File: config.mk
export PLATFORM = ihp-sg13g2
export DESIGN_NAME = pipeline_stage_reg_flat
export DESIGN_NICKNAME = d
export VERILOG_FILES = /design/src/rtl/pipeline_stage_reg_if.sv /design/src/rtl/pipeline_stage_reg.sv /design/src/flat_wrapper.sv
export SDC_FILE = /design/constraint.sdc
export NUM_CORES = 1
export LEC_CHECK = 0
export BUFFER_PORTS_ARGS = -buffer_cell sg13g2_buf_2
export CORE_ASPECT_RATIO = 0.8
export CORE_MARGIN = 20
export CORE_UTILIZATION = 50
export CTS_CLUSTER_DIAMETER = 40
export DETAILED_ROUTE_END_ITERATION = 8
export PLACE_DENSITY = 0.81
export SLEW_MARGIN = 10
export SYNTH_ARGS = -nofsm -noshare
export SYNTH_HDL_FRONTEND = slang
export SYNTH_SLANG_ARGS = --single-unit
File: constraint.sdc
create_clock -name clk -period 1.7 [get_ports clk]
set_clock_uncertainty 0.2 [all_clocks]
set_input_delay 0.085 -clock clk [delete_from_list [all_inputs] [get_ports clk]]
set_output_delay 0.085 -clock clk [all_outputs]
set_load 0.02 [all_outputs]
File: src/rtl/pipeline_stage_reg_if.sv
// rtl/pipeline_stage_reg_if.sv - valid/ready/data handshake bundle for pipeline_stage_reg
interface pipeline_stage_reg_if #(
   parameter int WIDTH = 32
);
   logic             valid;
   logic             ready;
   logic [WIDTH-1:0] data;

   // Producer side of a link: drives valid/data, observes ready
   modport master (
      output valid,
      output data,
      input  ready
   );

   // Consumer side of a link: observes valid/data, drives ready
   modport slave (
      input  valid,
      input  data,
      output ready
   );
endinterface

File: src/rtl/pipeline_stage_reg.sv
// rtl/pipeline_stage_reg.sv - RV32I pipeline stage register with valid/ready, flush and optional skid entry
module pipeline_stage_reg #(
   parameter int          WIDTH     = 32,
   parameter logic [31:0] NOP_VALUE = 32'h00000013,
   parameter bit          SKID      = 1'b1
) (
   input  logic                   clk,
   input  logic                   rst_n,
   input  logic                   flush,
   pipeline_stage_reg_if.slave    in_if,
   pipeline_stage_reg_if.master   out_if,
   output logic [1:0]             occupancy
);

   // State encoding doubles as the entry count, so occupancy is the state register itself.
   localparam logic [1:0] ST_EMPTY     = 2'd0;
   localparam logic [1:0] ST_FULL      = 2'd1;
   localparam logic [1:0] ST_SKID_FULL = 2'd2;

   // Bubble value, zero-extended or truncated to the payload width.
   localparam logic [WIDTH-1:0] NOP_W = WIDTH'(NOP_VALUE);

   logic [1:0]       r_state;
   logic [1:0]       w_state_nxt;
   logic [WIDTH-1:0] r_main;
   logic [WIDTH-1:0] w_main_nxt;
   logic [WIDTH-1:0] r_skid;
   logic [WIDTH-1:0] w_skid_nxt;
   logic             w_in_ready;
   logic             w_out_valid;
   logic             w_accept;
   logic             w_consume;

   assign w_out_valid = (r_state != ST_EMPTY);
   assign w_accept    = in_if.valid & w_in_ready;
   assign w_consume   = w_out_valid & out_if.ready;

   // out_data comes straight from the main register, which holds the bubble value when empty.
   assign out_if.valid = w_out_valid;
   assign out_if.data  = r_main;
   assign in_if.ready  = w_in_ready;
   assign occupancy    = r_state;

   generate
      if (SKID) begin : gen_skid
         logic r_in_ready;

         // Registered ready: low exactly while both entries are occupied, no out_ready path.
         always_ff @(posedge clk or negedge rst_n) begin
            if (!rst_n) begin
               r_in_ready <= 1'b1;
            end else begin
               r_in_ready <= (w_state_nxt != ST_SKID_FULL);
            end
         end

         assign w_in_ready = r_in_ready;
      end else begin : gen_noskid
         assign w_in_ready = ~w_out_valid | out_if.ready;
      end
   endgenerate

   // Next-state and payload steering; in_data is only selected when a word is accepted.
   always_comb begin
      w_state_nxt = r_state;
      w_main_nxt  = r_main;
      w_skid_nxt  = r_skid;
      if (flush) begin
         w_state_nxt = ST_EMPTY;
         w_main_nxt  = NOP_W;
      end else begin
         case (r_state)
            ST_EMPTY: begin
               if (w_accept) begin
                  w_state_nxt = ST_FULL;
                  w_main_nxt  = in_if.data;
               end
            end
            ST_FULL: begin
               // Without a skid entry an accept while full implies a consume in the same cycle.
               if (w_accept && (w_consume || !SKID)) begin
                  w_main_nxt = in_if.data;
               end else if (w_consume) begin
                  w_state_nxt = ST_EMPTY;
                  w_main_nxt  = NOP_W;
               end else if (w_accept) begin
                  w_state_nxt = ST_SKID_FULL;
                  w_skid_nxt  = in_if.data;
               end
            end
            ST_SKID_FULL: begin
               if (w_consume) begin
                  w_state_nxt = ST_FULL;
                  w_main_nxt  = r_skid;
               end
            end
            default: begin
               w_state_nxt = ST_EMPTY;
               w_main_nxt  = NOP_W;
            end
         endcase
      end
   end

   // State and payload registers; reset drops every held entry.
   always_ff @(posedge clk or negedge rst_n) begin
      if (!rst_n) begin
         r_state <= ST_EMPTY;
         r_main  <= NOP_W;
         r_skid  <= '0;
      end else begin
         r_state <= w_state_nxt;
         r_main  <= w_main_nxt;
         r_skid  <= w_skid_nxt;
      end
   end

endmodule
File: src/flat_wrapper.sv
// flat-port wrapper written by rule: the top's interface ports become plain ports
module pipeline_stage_reg_flat 
#(
   parameter int          WIDTH     = 32,
   parameter logic [31:0] NOP_VALUE = 32'h00000013,
   parameter bit          SKID      = 1'b1
)
  (clk, rst_n, flush, occupancy, in_if_valid, in_if_data, in_if_ready, out_if_valid, out_if_data, out_if_ready);
  pipeline_stage_reg_if #(.WIDTH(WIDTH)) in_if_i ();
  pipeline_stage_reg_if #(.WIDTH(WIDTH)) out_if_i ();
  input  logic clk;
  input  logic rst_n;
  input  logic flush;
  output logic [1:0] occupancy;
  input wire logic [$bits(in_if_i.valid)-1:0] in_if_valid;
  input wire logic [$bits(in_if_i.data)-1:0] in_if_data;
  output wire logic [$bits(in_if_i.ready)-1:0] in_if_ready;
  output wire logic [$bits(out_if_i.valid)-1:0] out_if_valid;
  output wire logic [$bits(out_if_i.data)-1:0] out_if_data;
  input wire logic [$bits(out_if_i.ready)-1:0] out_if_ready;
  assign in_if_i.valid = in_if_valid;
  assign in_if_i.data = in_if_data;
  assign in_if_ready = in_if_i.ready;
  assign out_if_valid = out_if_i.valid;
  assign out_if_data = out_if_i.data;
  assign out_if_i.ready = out_if_ready;
  pipeline_stage_reg #(.WIDTH(WIDTH), .NOP_VALUE(NOP_VALUE), .SKID(SKID)) u_core (.clk(clk), .rst_n(rst_n), .flush(flush), .in_if(in_if_i), .out_if(out_if_i), .occupancy(occupancy));
endmodule
File: ihp-sg13g2_excerpts/config.mk
# From ihp-sg13g2/config.mk (excerpt)
# A value set with ?= is a default, which the design's own settings replace.
export DONT_USE_CELLS += \
sg13g2_lgcp_1 \
sg13g2_sighold \
sg13g2_slgcp_1 \
sg13g2_dfrbp_2
export MIN_ROUTING_LAYER    ?= Metal2
export MAX_ROUTING_LAYER    ?= Metal5
File: ihp-sg13g2_excerpts/tech.lef
# From ihp-sg13g2/lef/sg13g2_tech.lef (excerpt)
LAYER Metal2
  TYPE ROUTING ;
  DIRECTION VERTICAL ;
  PITCH 0.48 ;
  WIDTH 0.20 ;
END Metal2
LAYER Metal3
  TYPE ROUTING ;
  DIRECTION HORIZONTAL ;
  PITCH 0.42 ;
  WIDTH 0.20 ;
END Metal3
LAYER Metal4
  TYPE ROUTING ;
  DIRECTION VERTICAL ;
  PITCH 0.48 ;
  WIDTH 0.20 ;
END Metal4
LAYER Metal5
  TYPE ROUTING ;
  DIRECTION HORIZONTAL ;
  PITCH 0.42 ;
  WIDTH 0.20 ;
END Metal5
# From ihp-sg13g2/lef/sg13g2_stdcell.lef (excerpt)
SITE CoreSite
  CLASS CORE ;
  SIZE 0.48 BY 3.78 ;
END CoreSite
File: ihp-sg13g2_excerpts/setRC.tcl
# From ihp-sg13g2/setRC.tcl (excerpt)
# Resistance in kohm and capacitance in pF, per um of wire. Final timing uses extracted values instead.
set_layer_rc -layer Metal2 -resistance 2.53519E-03 -capacitance 1.69121E-04
set_layer_rc -layer Metal3 -resistance 1.54329E-03 -capacitance 1.82832E-04
set_layer_rc -layer Metal4 -resistance 6.31424E-04 -capacitance 1.66454E-04
set_layer_rc -layer Metal5 -resistance 6.84051E-04 -capacitance 8.57431E-05
set_wire_rc -signal -resistance 2.07259E-03 -capacitance 1.73072E-04
set_wire_rc -clock -resistance 2.48603E-03 -capacitance 1.44812E-04
File: ihp-sg13g2_excerpts/cells.lib
/* An excerpt, not the whole library; the values are those that the flow read. Cells: for some kinds
   of gate, the type with the most total area after synthesis (run 1). Some cells of the worst setup
   path after synthesis (run 1) are included. Delay tables are given for some arcs of that path.
   Further tables are examples, with their first few index points only. Other cells, attributes and
   tables are omitted. */
/* ihp-sg13g2/lib/sg13g2_stdcell_typ_1p20V_25C.lib */
library (sg13g2_stdcell_typ_1p20V_25C) {
  delay_model : table_lookup;
  capacitive_load_unit (1,pf);
  leakage_power_unit : "1pW";
  time_unit : "1ns";
  voltage_unit : "1V";
  nom_temperature : 25;
  nom_voltage : 1.2;
  operating_conditions (sg13g2_stdcell_typ_1p20V_25C) {
    process : 1;
    temperature : 25;
    voltage : 1.2;
  }
  lu_table_template (TIMING_DELAY_7x7ds1) {
    variable_1 : input_net_transition;
    variable_2 : total_output_net_capacitance;
  }
  power_lut_template (passive_POWER_7x1ds1) {
    variable_1 : input_transition_time;
  }
  cell (sg13g2_a22oi_1) {
    area : 10.8486;
    cell_leakage_power : 138.865;
    pin (Y) {
      direction : "output";
      function : "!((A1*A2)+(B1*B2))";
    }
    pin (A1) {
      direction : "input";
      capacitance : 0.00310361;
      rise_capacitance : 0.00308057;
      fall_capacitance : 0.00312665;
    }
    pin (A2) {
      direction : "input";
      capacitance : 0.00309569;
      rise_capacitance : 0.00314706;
      fall_capacitance : 0.00304433;
    }
    pin (B1) {
      direction : "input";
      capacitance : 0.00303787;
      rise_capacitance : 0.00317505;
      fall_capacitance : 0.0029007;
    }
    pin (B2) {
      direction : "input";
      capacitance : 0.00301539;
      rise_capacitance : 0.00307879;
      fall_capacitance : 0.002952;
    }
  }
  cell (sg13g2_buf_2) {
    area : 9.072;
    pin (X) {
      direction : "output";
      function : "A";
      timing () {
        related_pin : "A";
        timing_sense : positive_unate;
        timing_type : combinational;
        cell_rise (TIMING_DELAY_7x7ds1) {
          index_1 ("0.0186, 0.0966, 0.174, 0.3294, 0.6408, 1.263, 2.5074");
          index_2 ("0.001, 0.0468, 0.078, 0.1296, 0.216, 0.36, 0.6");
          values ( \
            "0.0560683, 0.126202, 0.169967, 0.241918, 0.362315, 0.562233, 0.895548", \
            "0.0935084, 0.164723, 0.20844, 0.280341, 0.400506, 0.601202, 0.934418", \
            "0.117733, 0.190429, 0.234213, 0.306203, 0.42641, 0.626761, 0.960431", \
            "0.152792, 0.229717, 0.272788, 0.344359, 0.46425, 0.664215, 0.997503", \
            "0.200937, 0.287749, 0.330368, 0.401223, 0.520785, 0.719891, 1.05289", \
            "0.26609, 0.368462, 0.411913, 0.48229, 0.601108, 0.800279, 1.13212", \
            "0.354724, 0.48041, 0.528316, 0.600564, 0.719995, 0.917843, 1.24889" \
          );
        }
      }
    }
    pin (A) {
      direction : "input";
      capacitance : 0.00261926;
      rise_capacitance : 0.002663;
      fall_capacitance : 0.00257552;
    }
  }
  cell (sg13g2_dfrbpq_1) {
    area : 48.9888;
    cell_leakage_power : 510.516;
    pin (Q) {
      direction : "output";
      function : "IQ";
    }
    pin (CLK) {
      direction : "input";
      capacitance : 0.00276968;
      rise_capacitance : 0.00296935;
      fall_capacitance : 0.00253673;
      internal_power () {
        rise_power (passive_POWER_7x1ds1) {
          index_1 ("0.0186, 0.0966");
          values ( \
            "0.0110468, 0.0106605" \
          );
        }
      }
    }
    pin (D) {
      direction : "input";
      capacitance : 0.00141962;
      rise_capacitance : 0.00140953;
      fall_capacitance : 0.00142972;
    }
    pin (RESET_B) {
      direction : "input";
      capacitance : 0.00508666;
      rise_capacitance : 0.00509659;
      fall_capacitance : 0.00507838;
    }
    ff (IQ,IQN) {
      clear : "RESET_B'";
      clocked_on : "CLK";
      next_state : "D";
    }
  }
  cell (sg13g2_mux2_1) {
    area : 18.144;
    cell_leakage_power : 246.339;
    pin (X) {
      direction : "output";
      function : "(!S*A0)+(S*A1)";
    }
    pin (A0) {
      direction : "input";
      capacitance : 0.00278055;
      rise_capacitance : 0.00282301;
      fall_capacitance : 0.00273808;
    }
    pin (A1) {
      direction : "input";
      capacitance : 0.00288461;
      rise_capacitance : 0.0029269;
      fall_capacitance : 0.00284232;
    }
    pin (S) {
      direction : "input";
      capacitance : 0.00505031;
      rise_capacitance : 0.00509659;
      fall_capacitance : 0.00500403;
    }
  }
  cell (sg13g2_nor2b_1) {
    area : 9.072;
    cell_leakage_power : 130.258;
    pin (Y) {
      direction : "output";
      function : "!(A+!B_N)";
    }
    pin (A) {
      direction : "input";
      capacitance : 0.00292348;
      rise_capacitance : 0.00299738;
      fall_capacitance : 0.00284958;
    }
    pin (B_N) {
      direction : "input";
      capacitance : 0.00226593;
      rise_capacitance : 0.00229613;
      fall_capacitance : 0.00223574;
    }
  }
  cell (sg13g2_o21ai_1) {
    area : 9.072;
    cell_leakage_power : 126.64;
    pin (Y) {
      direction : "output";
      function : "!((A1+A2)*B1)";
      timing () {
        related_pin : "A2";
        timing_sense : negative_unate;
        timing_type : combinational;
        cell_fall (TIMING_DELAY_7x7ds1) {
          index_1 ("0.0186, 0.0966, 0.174, 0.3294, 0.6408, 1.263, 2.5074");
          index_2 ("0.001, 0.0234, 0.039, 0.0648, 0.108, 0.18, 0.3");
          values ( \
            "0.0393224, 0.133673, 0.19786, 0.304057, 0.481726, 0.777599, 1.27088", \
            "0.0625656, 0.168741, 0.233757, 0.340186, 0.518086, 0.81456, 1.30742", \
            "0.0752713, 0.197652, 0.26575, 0.373535, 0.551716, 0.848064, 1.34173", \
            "0.0903018, 0.244209, 0.320506, 0.435625, 0.617644, 0.914489, 1.40805", \
            "0.105905, 0.314431, 0.408094, 0.540585, 0.739224, 1.04678, 1.54334", \
            "0.119384, 0.412472, 0.536391, 0.703169, 0.938571, 1.28172, 1.80436", \
            "0.127418, 0.532428, 0.707497, 0.935265, 1.23622, 1.65535, 2.25106" \
          );
        }
      }
    }
    pin (A1) {
      direction : "input";
      capacitance : 0.00337155;
      rise_capacitance : 0.00346418;
      fall_capacitance : 0.00327892;
    }
    pin (A2) {
      direction : "input";
      capacitance : 0.0033406;
      rise_capacitance : 0.00352754;
      fall_capacitance : 0.00315366;
    }
    pin (B1) {
      direction : "input";
      capacitance : 0.00320963;
      rise_capacitance : 0.00329962;
      fall_capacitance : 0.00311964;
    }
  }
}
## The excerpt's cells in the synthesized netlist (run 1)

Cells by type:

| library cell | count | area of all instances (µm²) |
|---|---|---|
| dfrbpq_1 | 67 | 3282.2 |
| mux2_1 | 59 | 1070.5 |
| o21ai_1 | 70 | 635.0 |
| a22oi_1 | 30 | 325.5 |
| nor2b_1 | 31 | 281.2 |
| buf_2 | 6 | 54.4 |
| types not in the excerpt (16) | 59 | 482.6 |
| all cells | 322 | 6131.5 |

## Slew, load and delay along the worst setup path after synthesis (run 1)

No wires, ideal clock.

| start of the path | value |
|---|---|
| kind | flip-flop to flip-flop |
| launch clock arrival | 0.0000 ns |

Arc by arc:

| library cell | pins | edges | input transition (ns) | load capacitance (pF) | arc delay (ns) |
|---|---|---|---|---|---|
| dfrbpq_1 | CLK to Q | rise to rise | 0.0000 | 0.0313 | 0.2344 |
| buf_2 | A to X | rise to rise | 0.1348 | 0.0356 | 0.1597 |
| buf_1 | A to X | rise to rise | 0.0843 | 0.0510 | 0.2208 |
| mux2_1 | S to X | rise to fall | 0.2150 | 0.0029 | 0.2069 |
| a22oi_1 | B1 to Y | fall to rise | 0.0351 | 0.0035 | 0.0786 |
| o21ai_1 | A2 to Y | rise to fall | 0.0740 | 0.0014 | 0.0578 |

| end of the path | value |
|---|---|
| arrival time | 0.9582 ns |
| data required time | 1.3736 ns |
| setup slack | 0.4154 ns |

==> results by group, run 1 <==
Die
  – Core area: 0.01166 sq mm
  – Initial Utilization: 0.5261
  – # Taps: 0
  – Die Span Y: 139.1 microns
  – Io pins: 73
  – Die X: roughly 160 microns
  – Die Area: 0.02278 sq mm
  – Row Count: 25

Layout
  – FILL cells: roughly 520
  – Footprint of the multi-input gates: 0.002560 sq mm
  – Register area: 0.003282 sq mm
  – Diode count: 0
  – Proportion of layout cells with a drive suffix above 1: 0.1934
  – Area grow syn2layout: 30.68%
  – Nets@finish: 512

Logic synthesis
  – Mapped Nets: 359
  – Synth warnings: 1
  – Main area contributors after synthesis: dfrbpq_1, mux2_1, o21ai_1, a22oi_1, nor2b_1
  – Cell Area, Synth: around 0.0061 sq mm
  – Dominant synthesized flop cell: dfrbpq_1
  – Most frequent cell after synthesis: o21ai_1
  – Syn Inst Count: 322
  – Register bit total from synthesis: between 60 and 70
  – Syn Area/Cell: roughly 19 sq um
  – Area leader, netlist: dfrbpq_1
  – Register area share after synthesis: 0.5353
  – Cell variety after synth: 22
  – List of most frequent post-synthesis cells: o21ai_1, dfrbpq_1, mux2_1
  – Synth top area share: 0.5353

Route
  – Via density: 6.097
  – Top Metal Used: Metal4
  – Routed wire length: 12970 microns
  – Via count: 2963
  – Residual DRC: 0
  – Metal4 routed WL: ~480 microns
  – Routed WL per cell: ~27 microns
  – Metal3 routed WL: about 5400 microns
  – 1st-pass router iterations: 4
  – Post-DRT Antenna Nets: 0
  – Initial drt markers: 165
  – Metal2 wire length: 7116 microns

Setup path
  – R2R Path Start: u_core.occupancy[0]$_DFF_PN0_
  – CP Capture Type: flop
  – Crit path kind: reg -> reg
  – Crit path required time: 1.70 ns
  – Crit path largest cell delay: 0.41 ns
  – CP delay by family, top: buffers and inverters
  – CP max-delay cell: dlygate4sd3_1
  – CP max FO: 8
  – Cell Chain, Critical Path: inv_1, buf_1, nor2_1, a21oi_1, nor3_1, dlygate4sd3_1
  – CP bufs+invs: 3
  – Worst setup SP type: flop
  – Worst Setup SP: u_core.occupancy[0]$_DFF_PN0_
  – WP data arrival: 1.59 ns

STA
  – Fmax: 629.5 MHz
  – Worst Tran Pin Value: 0.3467 ns
  – Post-Route Setup TNS: 0 ns
  – Max Transition Viols Final: 0
  – Final Hold Fails: 0
  – Final setup violation count: 0
  – Final period util: 0.9344
  – Worst Slack Setup Final: 0.1114 ns
  – Max-fanout violation count: 1
  – Relative slew slack: 0.8617
  – Final min period: 1.589 ns
  – RSZ-0062 raised after global routing: no

Placed design
  – IO buf count: just over 70
  – GPL Wtd Cong: ~0.5
  – Post-DP HPWL: 9725 microns
  – Worst slack, placed: 0.2319 ns

GRT
  – Pin count of the biggest net entering global routing: 17
  – Wire length of the first global-routing pass: 19710 microns
  – Initial antenna violation count: 0
  – Vias in the first global route: between 3k and 4k
  – Grt total ovfl: 0
  – GRT Util Overall: 0.07662

Clocking
  – Number of gates resized after CTS: 0
  – Num CTS Buffers: 17
  – Max Root-Sink Buffers: 2
  – Clock Tree Root: buf_4
  – CTS tree: built
  – Hold-fix buffers, CTS: 37
  – Setup bufs post-CTS: 0
  – Clock latency on the worst-skew pair: around 0.33 ns
  – TritonCTS Sinks: 67
  – CTS clk-pin slew, worst paths: 0.03 ns
  – H-tree levels: 4

Pwr
  – Worst vdd ir: 6.537 mV
  – Power per cell area: approximately 550 mW/mm^2
  – P_leak: 295.6 nW

Hold path
  – Hold Startpoint: u_core.r_skid[1]$_DFFE_PN0P_
  – HP Class: reg -> reg

Flow run
  – Max cap viols: 0

Run status
  – Outcome: complete, but fails checks
  – Failing checks: fanout limit
## worst reg2reg max path, delay by kind of cell (launching register included)
family | cells | stage delay [ns]
compound gates | 1 | 0.08
buf+inv | 3 | 0.76
flops | 1 | 0.25
simple gates | 2 | 0.18
## kinds of logic after synthesis
| kind of cell | count (synthesis) | synth area share |
|---|---|---|
| buf+inv | 39 | 0.04735 |
| flops | 67 | 0.5353 |
| simple gates | 51 | 0.07427 |
| mux | 59 | 0.1746 |
| compound gates | 106 | 0.1685 |
## routing by layer
layer	vias up	GRT usage
Metal1	1530	-
Metal2	1367	0.1950
Metal3	66	0.1172
Metal4	0	0.002766
Metal5	-	0
## state kept, by name, indices dropped and copies added, names as in the netlist
signal,flops
u_core.in_if.ready,1
u_core.occupancy,2
u_core.out_if.data,32
u_core.r_skid,32
## layout make-up
type	count	area share
repair buffers	163	0.2065
clock inverters	13	0.008830
multi-input cells	216	0.3194
flip-flops and latches	67	0.4096
inverters	10	0.006792
clock buffers	17	0.04890
## power by group
part | switching [W] | total (W) | internal (W)
Clock | 0.000456 | 0.00119 | 0.000731
Sequential | 0.000101 | 0.00263 | 0.00253
Combinational | 0.000282 | 0.000602 | 0.000320
## cell usage in the layout (no fill, tap or decap), types with 2 or more instances in the layout
cell type,n
nand2_1,3
buf_1,51
inv_1,23
dlygate4sd3_1,37
dfrbpq_1,67
nand3_1,2
a22oi_1,30
nor2_1,6
mux2_1,59
a21oi_1,2
a21o_1,2
and2_1,3
buf_2,75
nor3_1,2
nor2b_1,31
buf_8,16
o21ai_1,70
## through the flow
step	area [sq um]	instances	total power (W)	hold slack, ns	utilization
after global placement	6947	419	0.003168	0.07319	0.5960
after CTS	8014	486	0.004427	0.1074	0.6875
after floorplan	6133	322	0.002970	-0.05197	-
after global routing	8014	486	0.004570	0.1046	0.6875
after detailed placement	6947	419	0.003192	0.08414	0.5960
final	8014	486	0.004418	0.1009	0.6875
## final timing paths
check                                                         end  slack (ns)  cells past startpoint
worst max-delay path                 u_core.in_if.ready$_DFF_PN1_        0.11                      6
worst min-delay path                 u_core.r_skid[1]$_DFFE_PN0P_        0.10                      2
worst max register to register       u_core.in_if.ready$_DFF_PN1_        0.11                      6
worst min register to register       u_core.r_skid[1]$_DFFE_PN0P_        0.10                      2
max in group asynchronous           u_core.r_skid[19]$_DFFE_PN0P_        0.66                      4
min in group asynchronous       u_core.out_if.data[2]$_DFFE_PN0P_        0.14                      2
(Power assumes the default switching activity.)
==> inputs of run 2 (changes only) <==
CORE_ASPECT_RATIO = 1.1   (was 0.8)
==> run 2 against run 1 <==
- the flow still finishes with violations (fanout limit)
- first-iteration DRC count up 42%
- clock-buffer cell count unchanged
- wire length up 3.1%
- cell area down 0.20%
- die area down 0.20%
- utilization down 1.7 points
- worst setup slack better by 0.019 ns
- via count up 1.7%
- critical endpoint unchanged
==> results by group, run 2 (synthesis results as in run 1) <==
Route
  – 1st-pass router iterations: 4 (unchanged)
  – Via density: 6.223 (was 6.097)
  – Residual DRC: 0 (unchanged)
  – Post-DRT Antenna Nets: 0 (unchanged)
  – Via count: 3012 (was 2963)
  – Initial drt markers: 234 (was 165)
  – Routed WL per cell: 27.63 microns (was 26.68 microns)
  – Routed wire length: 13370 microns (was 12970 microns)

Flow run
  – Max cap viols: 0 (unchanged)

Setup path
  – CP max-delay cell: dlygate4sd3_1 (unchanged)
  – WP data arrival: 1.57 ns (was 1.59 ns)
  – CP delay by family, top: buffers and inverters (unchanged)
  – Crit path largest cell delay: 0.40 ns (was 0.41 ns)
  – Crit path required time: 1.70 ns (about the same)
  – Cell Chain, Critical Path: buf_1, buf_1, nor2_1, a21oi_1, nor3_1, dlygate4sd3_1 (was inv_1, buf_1, nor2_1, a21oi_1, nor3_1, dlygate4sd3_1)
  – Worst setup SP type: flop (unchanged)
  – CP bufs+invs: 3 (unchanged)
  – Crit path kind: reg -> reg (unchanged)
  – CP Capture Type: flop (unchanged)
  – R2R Path Start: u_core.occupancy[1]$_DFF_PN0_ (was u_core.occupancy[0]$_DFF_PN0_)
  – FF-to-FF path depth: 6 (unchanged)
  – Most used cell, CP: buf_1
  – R2R Setup Slk: 0.13 ns (was 0.11 ns)
  – CP max FO: 8 (unchanged)
  – RR Endpoint: u_core.in_if.ready$_DFF_PN1_ (unchanged)

GRT
  – Metal3 Use GR: 0.1187 (was 0.1172)
  – GRT Max-Usage Layer: Metal2 (unchanged)
  – Pin count of the biggest net entering global routing: 17 (unchanged)
  – Grt total ovfl: 0 (unchanged)
  – Wire length of the first global-routing pass: 20580 microns (was 19710 microns)
  – GRT Util Overall: 0.08183 (was 0.07662)
  – Initial antenna violation count: 0 (unchanged)
  – Vias in the first global route: 3057 (was 3050)
  – Metal4 Resource Use GR: 0 (was 0.002766)
  – Metal2 Use GR: 0.2230 (was 0.1950)

Layout
  – Nets@finish: 510 (was 512)
  – Area grow syn2layout: 30.41% (was 30.68%)
  – Proportion of layout cells with a drive suffix above 1: 0.1921 (was 0.1934)
  – Commonest cells after routing, fill and taps aside: buf_2, o21ai_1, dfrbpq_1 (unchanged)
  – Diode count: 0 (unchanged)
  – Commonest non-fill, non-tap cell in the layout: buf_2 (unchanged)
  – Fin util: 0.6709 (was 0.6875)
  – FILL cells: 535 (was 516)

STA
  – RSZ-0062 raised after global routing: no (unchanged)
  – Post-Route Setup TNS: 0 ns (unchanged)
  – Max Transition Viols Final: 0 (unchanged)
  – Final min period: 1.570 ns (was 1.589 ns)
  – Final setup violation count: 0 (unchanged)
  – Fmax: 637.1 MHz (was 629.5 MHz)
  – Relative slew slack: 0.9020 (was 0.8617)
  – Max-fanout violation count: 1 (unchanged)
  – Worst Tran Pin Value: 0.2458 ns (was 0.3467 ns)
  – Final Hold Fails: 0 (unchanged)
  – Final period util: 0.9233 (was 0.9344)

Run status
  – Outcome: complete, but fails checks (unchanged)
  – Failing checks: fanout limit (unchanged)

Clocking
  – Hold-fix buffers, CTS: 37 (unchanged)
  – Clock latency on the worst-skew pair: 0.34 ns (was 0.33 ns)
  – CTS tree: built (unchanged)
  – CTS clk-pin slew, worst paths: 0.03 ns (about the same)
  – Clock Tree Root: buf_4 (unchanged)
  – Setup bufs post-CTS: 0 (unchanged)
  – TritonCTS Sinks: 67 (unchanged)
  – H-tree levels: 4 (unchanged)
  – Num CTS Buffers: 17 (unchanged)
  – Number of gates resized after CTS: 0 (unchanged)
  – Max Root-Sink Buffers: 2 (unchanged)

Die
  – Die Area: 0.02274 sq mm (was 0.02278 sq mm)
  – Initial Utilization: 0.5145 (was 0.5261)
  – Row Count: 30 (was 25)
  – Die X: 145.6 microns (was 163.8 microns)
  – Io pins: 73 (unchanged)
  – Die Span Y: 156.2 microns (was 139.1 microns)
  – Core area: 0.01192 sq mm (was 0.01166 sq mm)
  – # Taps: 0 (unchanged)

Hold path
  – HP Class: reg -> reg (unchanged)
  – Worst Hold Depth: 2 (unchanged)
  – Hold Crit Endpoint: u_core.r_skid[0]$_DFFE_PN0P_ (was u_core.r_skid[1]$_DFFE_PN0P_)
  – Hold Startpoint: u_core.r_skid[0]$_DFFE_PN0P_ (was u_core.r_skid[1]$_DFFE_PN0P_)

Pwr
  – P_leak: 313.5 nW (was 295.6 nW)
  – Worst vdd ir: 3.477 mV (was 6.537 mV)
  – Power per cell area: 553.5 mW/mm^2 (was 551.3 mW/mm^2)

Placed design
  – GPL Wtd Cong: 0.5243 (was 0.4966)
  – Post-DP HPWL: 9455 microns (was 9725 microns)
  – IO buf count: 72 (unchanged)
## run 2: cell types whose count changed in the layout (fill, tap and decap cells not counted)
cell / before / now
buf_1: 51 / 50
buf_2: 75 / 74
## run 2: worst max path at each step
stage | slack, ns | end | startpoint | cells after the start
2_1_floorplan | 0.42 | u_core.out_if.data[10]$_DFFE_PN0P_ | u_core.occupancy[1]$_DFF_PN0_ | 5
3_3_place_gp | 0.34 | u_core.out_if.data[8]$_DFFE_PN0P_ | u_core.occupancy[1]$_DFF_PN0_ | 6
3_5_place_dp | 0.29 | u_core.out_if.data[12]$_DFFE_PN0P_ | u_core.occupancy[1]$_DFF_PN0_ | 6
4_1_cts | 0.16 | u_core.occupancy[1]$_DFF_PN0_ | u_core.occupancy[1]$_DFF_PN0_ | 6
5_1_grt | 0.08 | u_core.in_if.ready$_DFF_PN1_ | u_core.occupancy[1]$_DFF_PN0_ | 6
6_report | 0.13 | u_core.in_if.ready$_DFF_PN1_ | u_core.occupancy[1]$_DFF_PN0_ | 6
## run 2: report_power, final
group | internal, W | switching (W)
Combinational | 0.000319 | 0.000289
Clock | 0.000731 | 0.000456
Sequential | 0.00253 | 0.000104
Total | 0.00358 | 0.000849
## run 2: area by class of cell
cell class | instances | area [sq um] | area share
Timing Repair Buffer | 161 | 1638 | 0.2049
Clock inverter | 13 | 70.76 | 0.008848
Inverter | 10 | 54.43 | 0.006806
Sequential cell | 67 | 3282 | 0.4104
Clock buffer | 17 | 391.9 | 0.04900
Multi-Input combinational cell | 216 | 2560 | 0.3201
## run 2: routing by layer
metal   vias to the layer above  wire [microns]
Metal5                        -               0
Metal4                        0             545
Metal2                     1395            7198
Metal1                     1523               -
Metal3                       94            5628
## run 2: metrics by stage
step | worst slack [ns] | instance area, sq um | hold WS [ns] | total power [W] | cells
2_1_floorplan | 0.4154 | 6133 | -0.05197 | 0.002970 | 322
3_3_place_gp | 0.3367 | 6931 | 0.07100 | 0.003170 | 417
3_5_place_dp | 0.2941 | 6931 | 0.08091 | 0.003195 | 417
4_1_cts | 0.1621 | 7998 | 0.09093 | 0.004440 | 484
5_1_grt | 0.07772 | 7998 | 0.1037 | 0.004580 | 484
6_report | 0.1304 | 7998 | 0.09105 | 0.004427 | 484
## run 2: tightest hold or removal path, stage by stage (launching register included)
cell and delay (ns):
dfrbpq_1 0.18, nand2_1 0.04, o21ai_1 0.04
==> inputs of run 3 (changes only) <==
BUFFER_PORTS_ARGS = -buffer_cell sg13g2_buf_1   (was -buffer_cell sg13g2_buf_2)
PLACE_DENSITY = not set   (was 0.81)
PLACE_DENSITY_LB_ADDON = 0.25   (was not set)
==> run 3 against run 2 <==
- the flow still finishes with violations (fanout limit)
- worst hold slack lost 0.0077 ns
- largest cell class unchanged
- clock power hardly changed
- critical path type unchanged
- sequential share of layout area up 0.64 points
- final cell count shrank 0.41%
- critical endpoint is now u_core.occupancy[1]$_DFF_PN0_
- largest power group unchanged
==> results by group, run 3 (synthesis results as in run 1) <==
Die
  – Io pins: 73 (unchanged)
  – Die Span Y: 156.2 microns (unchanged)
  – Row Count: 30 (unchanged)
  – Core area: 0.01192 sq mm (unchanged)
  – # Taps: 0 (unchanged)
  – Die X: 145.6 microns (unchanged)
  – Initial Utilization: 0.5145 (unchanged)
  – Die Area: 0.02274 sq mm (unchanged)

Route
  – Via density: 6.114 (was 6.223)
  – Metal2 wire length: 6873 microns (was 7198 microns)
  – Routed wire length: 12600 microns (was 13370 microns)
  – Metal4 routed WL: 241 microns (was 545 microns)
  – Metal3 routed WL: 5476 microns (was 5628 microns)
  – 1st-pass router iterations: 4 (unchanged)
  – Via count: 2947 (was 3012)
  – Routed WL per cell: 26.13 microns (was 27.63 microns)
  – Post-DRT Antenna Nets: 0 (unchanged)
  – Residual DRC: 0 (unchanged)
  – Initial drt markers: 168 (was 234)

Pwr
  – Comb pwr share: 0.132 (was 0.137)
  – Power per cell area: 558.2 mW/mm^2 (was 553.5 mW/mm^2)
  – P_leak: 310.6 nW (was 313.5 nW)
  – Sw power: 0.0008396 W (was 0.0008489 W)
  – Switching part of the total power: 0.1910 (was 0.1918)
  – Part of the power in registers: 0.597 (was 0.594)
  – Clock power frac: 0.272 (was 0.268)
  – Internal power: 0.003556 W (was 0.003577 W)
  – Worst vdd ir: 6.398 mV (was 3.477 mV)

Layout
  – Nets@finish: 508 (was 510)
  – Area grow syn2layout: 28.40% (was 30.41%)
  – Commonest cells after routing, fill and taps aside: buf_1, o21ai_1, dfrbpq_1 (was buf_2, o21ai_1, dfrbpq_1)
  – Proportion of layout cells with a drive suffix above 1: 0.05187 (was 0.1921)
  – Finished Cell Area: 0.007875 sq mm (was 0.007998 sq mm)
  – FILL cells: 574 (was 535)
  – Diode count: 0 (unchanged)
  – Fin util: 0.6606 (was 0.6709)
  – Commonest non-fill, non-tap cell in the layout: buf_1 (was buf_2)

Setup path
  – CP Capture Type: flop (unchanged)
  – CP delay by family, top: buffers and inverters (unchanged)
  – CP max-delay cell: dlygate4sd3_1 (unchanged)
  – CP bufs+invs: 2 (was 3)
  – Crit path largest cell delay: 0.40 ns (about the same)
  – WP data arrival: 1.48 ns (was 1.57 ns)
  – CP max FO: 7 (was 8)
  – Worst setup SP type: flop (unchanged)
  – Crit path kind: reg -> reg (unchanged)
  – Cell Chain, Critical Path: buf_1, nor2b_1, a21oi_1, nor3_1, dlygate4sd3_1 (was buf_1, buf_1, nor2_1, a21oi_1, nor3_1, dlygate4sd3_1)
  – Crit path required time: 1.72 ns (was 1.70 ns)

STA
  – Relative slew slack: 0.9053 (was 0.9020)
  – Final Hold Fails: 0 (unchanged)
  – Final min period: 1.462 ns (was 1.570 ns)
  – Post-Route Setup TNS: 0 ns (unchanged)
  – Worst Slack Setup Final: 0.2383 ns (was 0.1304 ns)
  – Final setup violation count: 0 (unchanged)
  – Max Transition Viols Final: 0 (unchanged)
  – Max-fanout violation count: 1 (unchanged)
  – Fmax: 684.1 MHz (was 637.1 MHz)
  – Worst Tran Pin Value: 0.2375 ns (was 0.2458 ns)
  – RSZ-0062 raised after global routing: no (unchanged)
  – Final period util: 0.8598 (was 0.9233)

Placed design
  – Worst slack, placed: 0.2751 ns (was 0.2941 ns)
  – GPL Wtd Cong: 0.5176 (was 0.5243)
  – IO buf count: 72 (unchanged)
  – Placed cell area: 0.006808 sq mm (was 0.006931 sq mm)
  – Post-DP HPWL: 9450 microns (was 9455 microns)

Hold path
  – HP Class: reg -> reg (unchanged)

GRT
  – Pin count of the biggest net entering global routing: 17 (unchanged)
  – Wire length of the first global-routing pass: 19770 microns (was 20580 microns)
  – Vias in the first global route: 3075 (was 3057)
  – GRT Util Overall: 0.07723 (was 0.08183)
  – Initial antenna violation count: 0 (unchanged)
  – Grt total ovfl: 0 (unchanged)

Clocking
  – TritonCTS Sinks: 67 (unchanged)
  – CTS tree: built (unchanged)
  – Clock Tree Root: buf_4 (unchanged)
  – CTS clk-pin slew, worst paths: 0.03 ns (about the same)
  – Num CTS Buffers: 17 (unchanged)
  – H-tree levels: 4 (unchanged)
  – Number of gates resized after CTS: 0 (unchanged)
  – Clock latency on the worst-skew pair: 0.33 ns (was 0.34 ns)
  – Max Root-Sink Buffers: 2 (unchanged)
  – Setup bufs post-CTS: 0 (unchanged)

Run status
  – Outcome: complete, but fails checks (unchanged)
  – Failing checks: fanout limit (unchanged)

Flow run
  – Max cap viols: 0 (unchanged)
==> run 3: metrics by stage <==
| step | instances | total power [W] | hold WS [ns] |
|---|---|---|---|
| finish | 482 | 0.004396 | 0.08339 |
| global route | 482 | 0.004545 | 0.09506 |
| CTS | 482 | 0.004409 | 0.08836 |
| detailed placement | 415 | 0.003169 | 0.08356 |
| global placement | 415 | 0.003147 | 0.07491 |
| floorplan | 322 | 0.002970 | -0.05197 |
==> run 3: path summary, 6_finish.rpt <==
check	cells after the start	to	slack [ns]	startpoint
worst min-delay path	2	u_core.r_skid[1]$_DFFE_PN0P_	0.08	u_core.r_skid[1]$_DFFE_PN0P_
worst max-delay path	5	u_core.occupancy[1]$_DFF_PN0_	0.24	u_core.occupancy[1]$_DFF_PN0_
max in group asynchronous	4	u_core.out_if.data[18]$_DFFE_PN0P_	0.64	rst_n
min in group asynchronous	2	u_core.r_skid[0]$_DFFE_PN0P_	0.18	rst_n
worst min register to register	2	u_core.r_skid[1]$_DFFE_PN0P_	0.08	u_core.r_skid[1]$_DFFE_PN0P_
worst max register to register	5	u_core.occupancy[1]$_DFF_PN0_	0.24	u_core.occupancy[1]$_DFF_PN0_
==> run 3: worst min-delay path, delay by kind of cell, from the launching register on <==
| kind | cells | cell delay [ns] |
|---|---|---|
| DFF | 1 | 0.18 |
| AOI/OAI and AO/OA | 1 | 0.04 |
| and+or+nand+nor | 1 | 0.04 |
==> run 3: timing repair <==
item / 4_1_cts / 5_1_grt
hold buffers: 37 / 0
endpoints found under the setup margin: 0 / 0
endpoints found under the hold margin: 75 / 0
==> run 3: layout make-up <==
class	instances	area, sq um	area share
Clock buffer	17	391.9	0.04977
Clock inverter	13	70.76	0.008986
Inverter	10	54.43	0.006912
Multi-Input combinational cell	216	2560	0.3251
Sequential cell	67	3282	0.4168
Timing Repair Buffer	159	1515	0.1924
==> run 3: power groups by stage <==
stage | clock network, W | registers [W] | logic [W]
after floorplan | 0 | 0.00265 | 0.000316
after global placement | 0 | 0.00263 | 0.000513
after detailed placement | 0 | 0.00264 | 0.000526
after CTS | 0.00120 | 0.00262 | 0.000582
after global routing | 0.00127 | 0.00264 | 0.000631
final | 0.00119 | 0.00262 | 0.000578
==> run 3: layer usage <==
layer,part of all wire,vias to the layer above,global-route usage
Metal2,0.55,1372,0.2029
Metal4,0.019,2,0
Metal3,0.43,49,0.1176
Metal5,0.00024,-,0
Metal1,-,1524,-
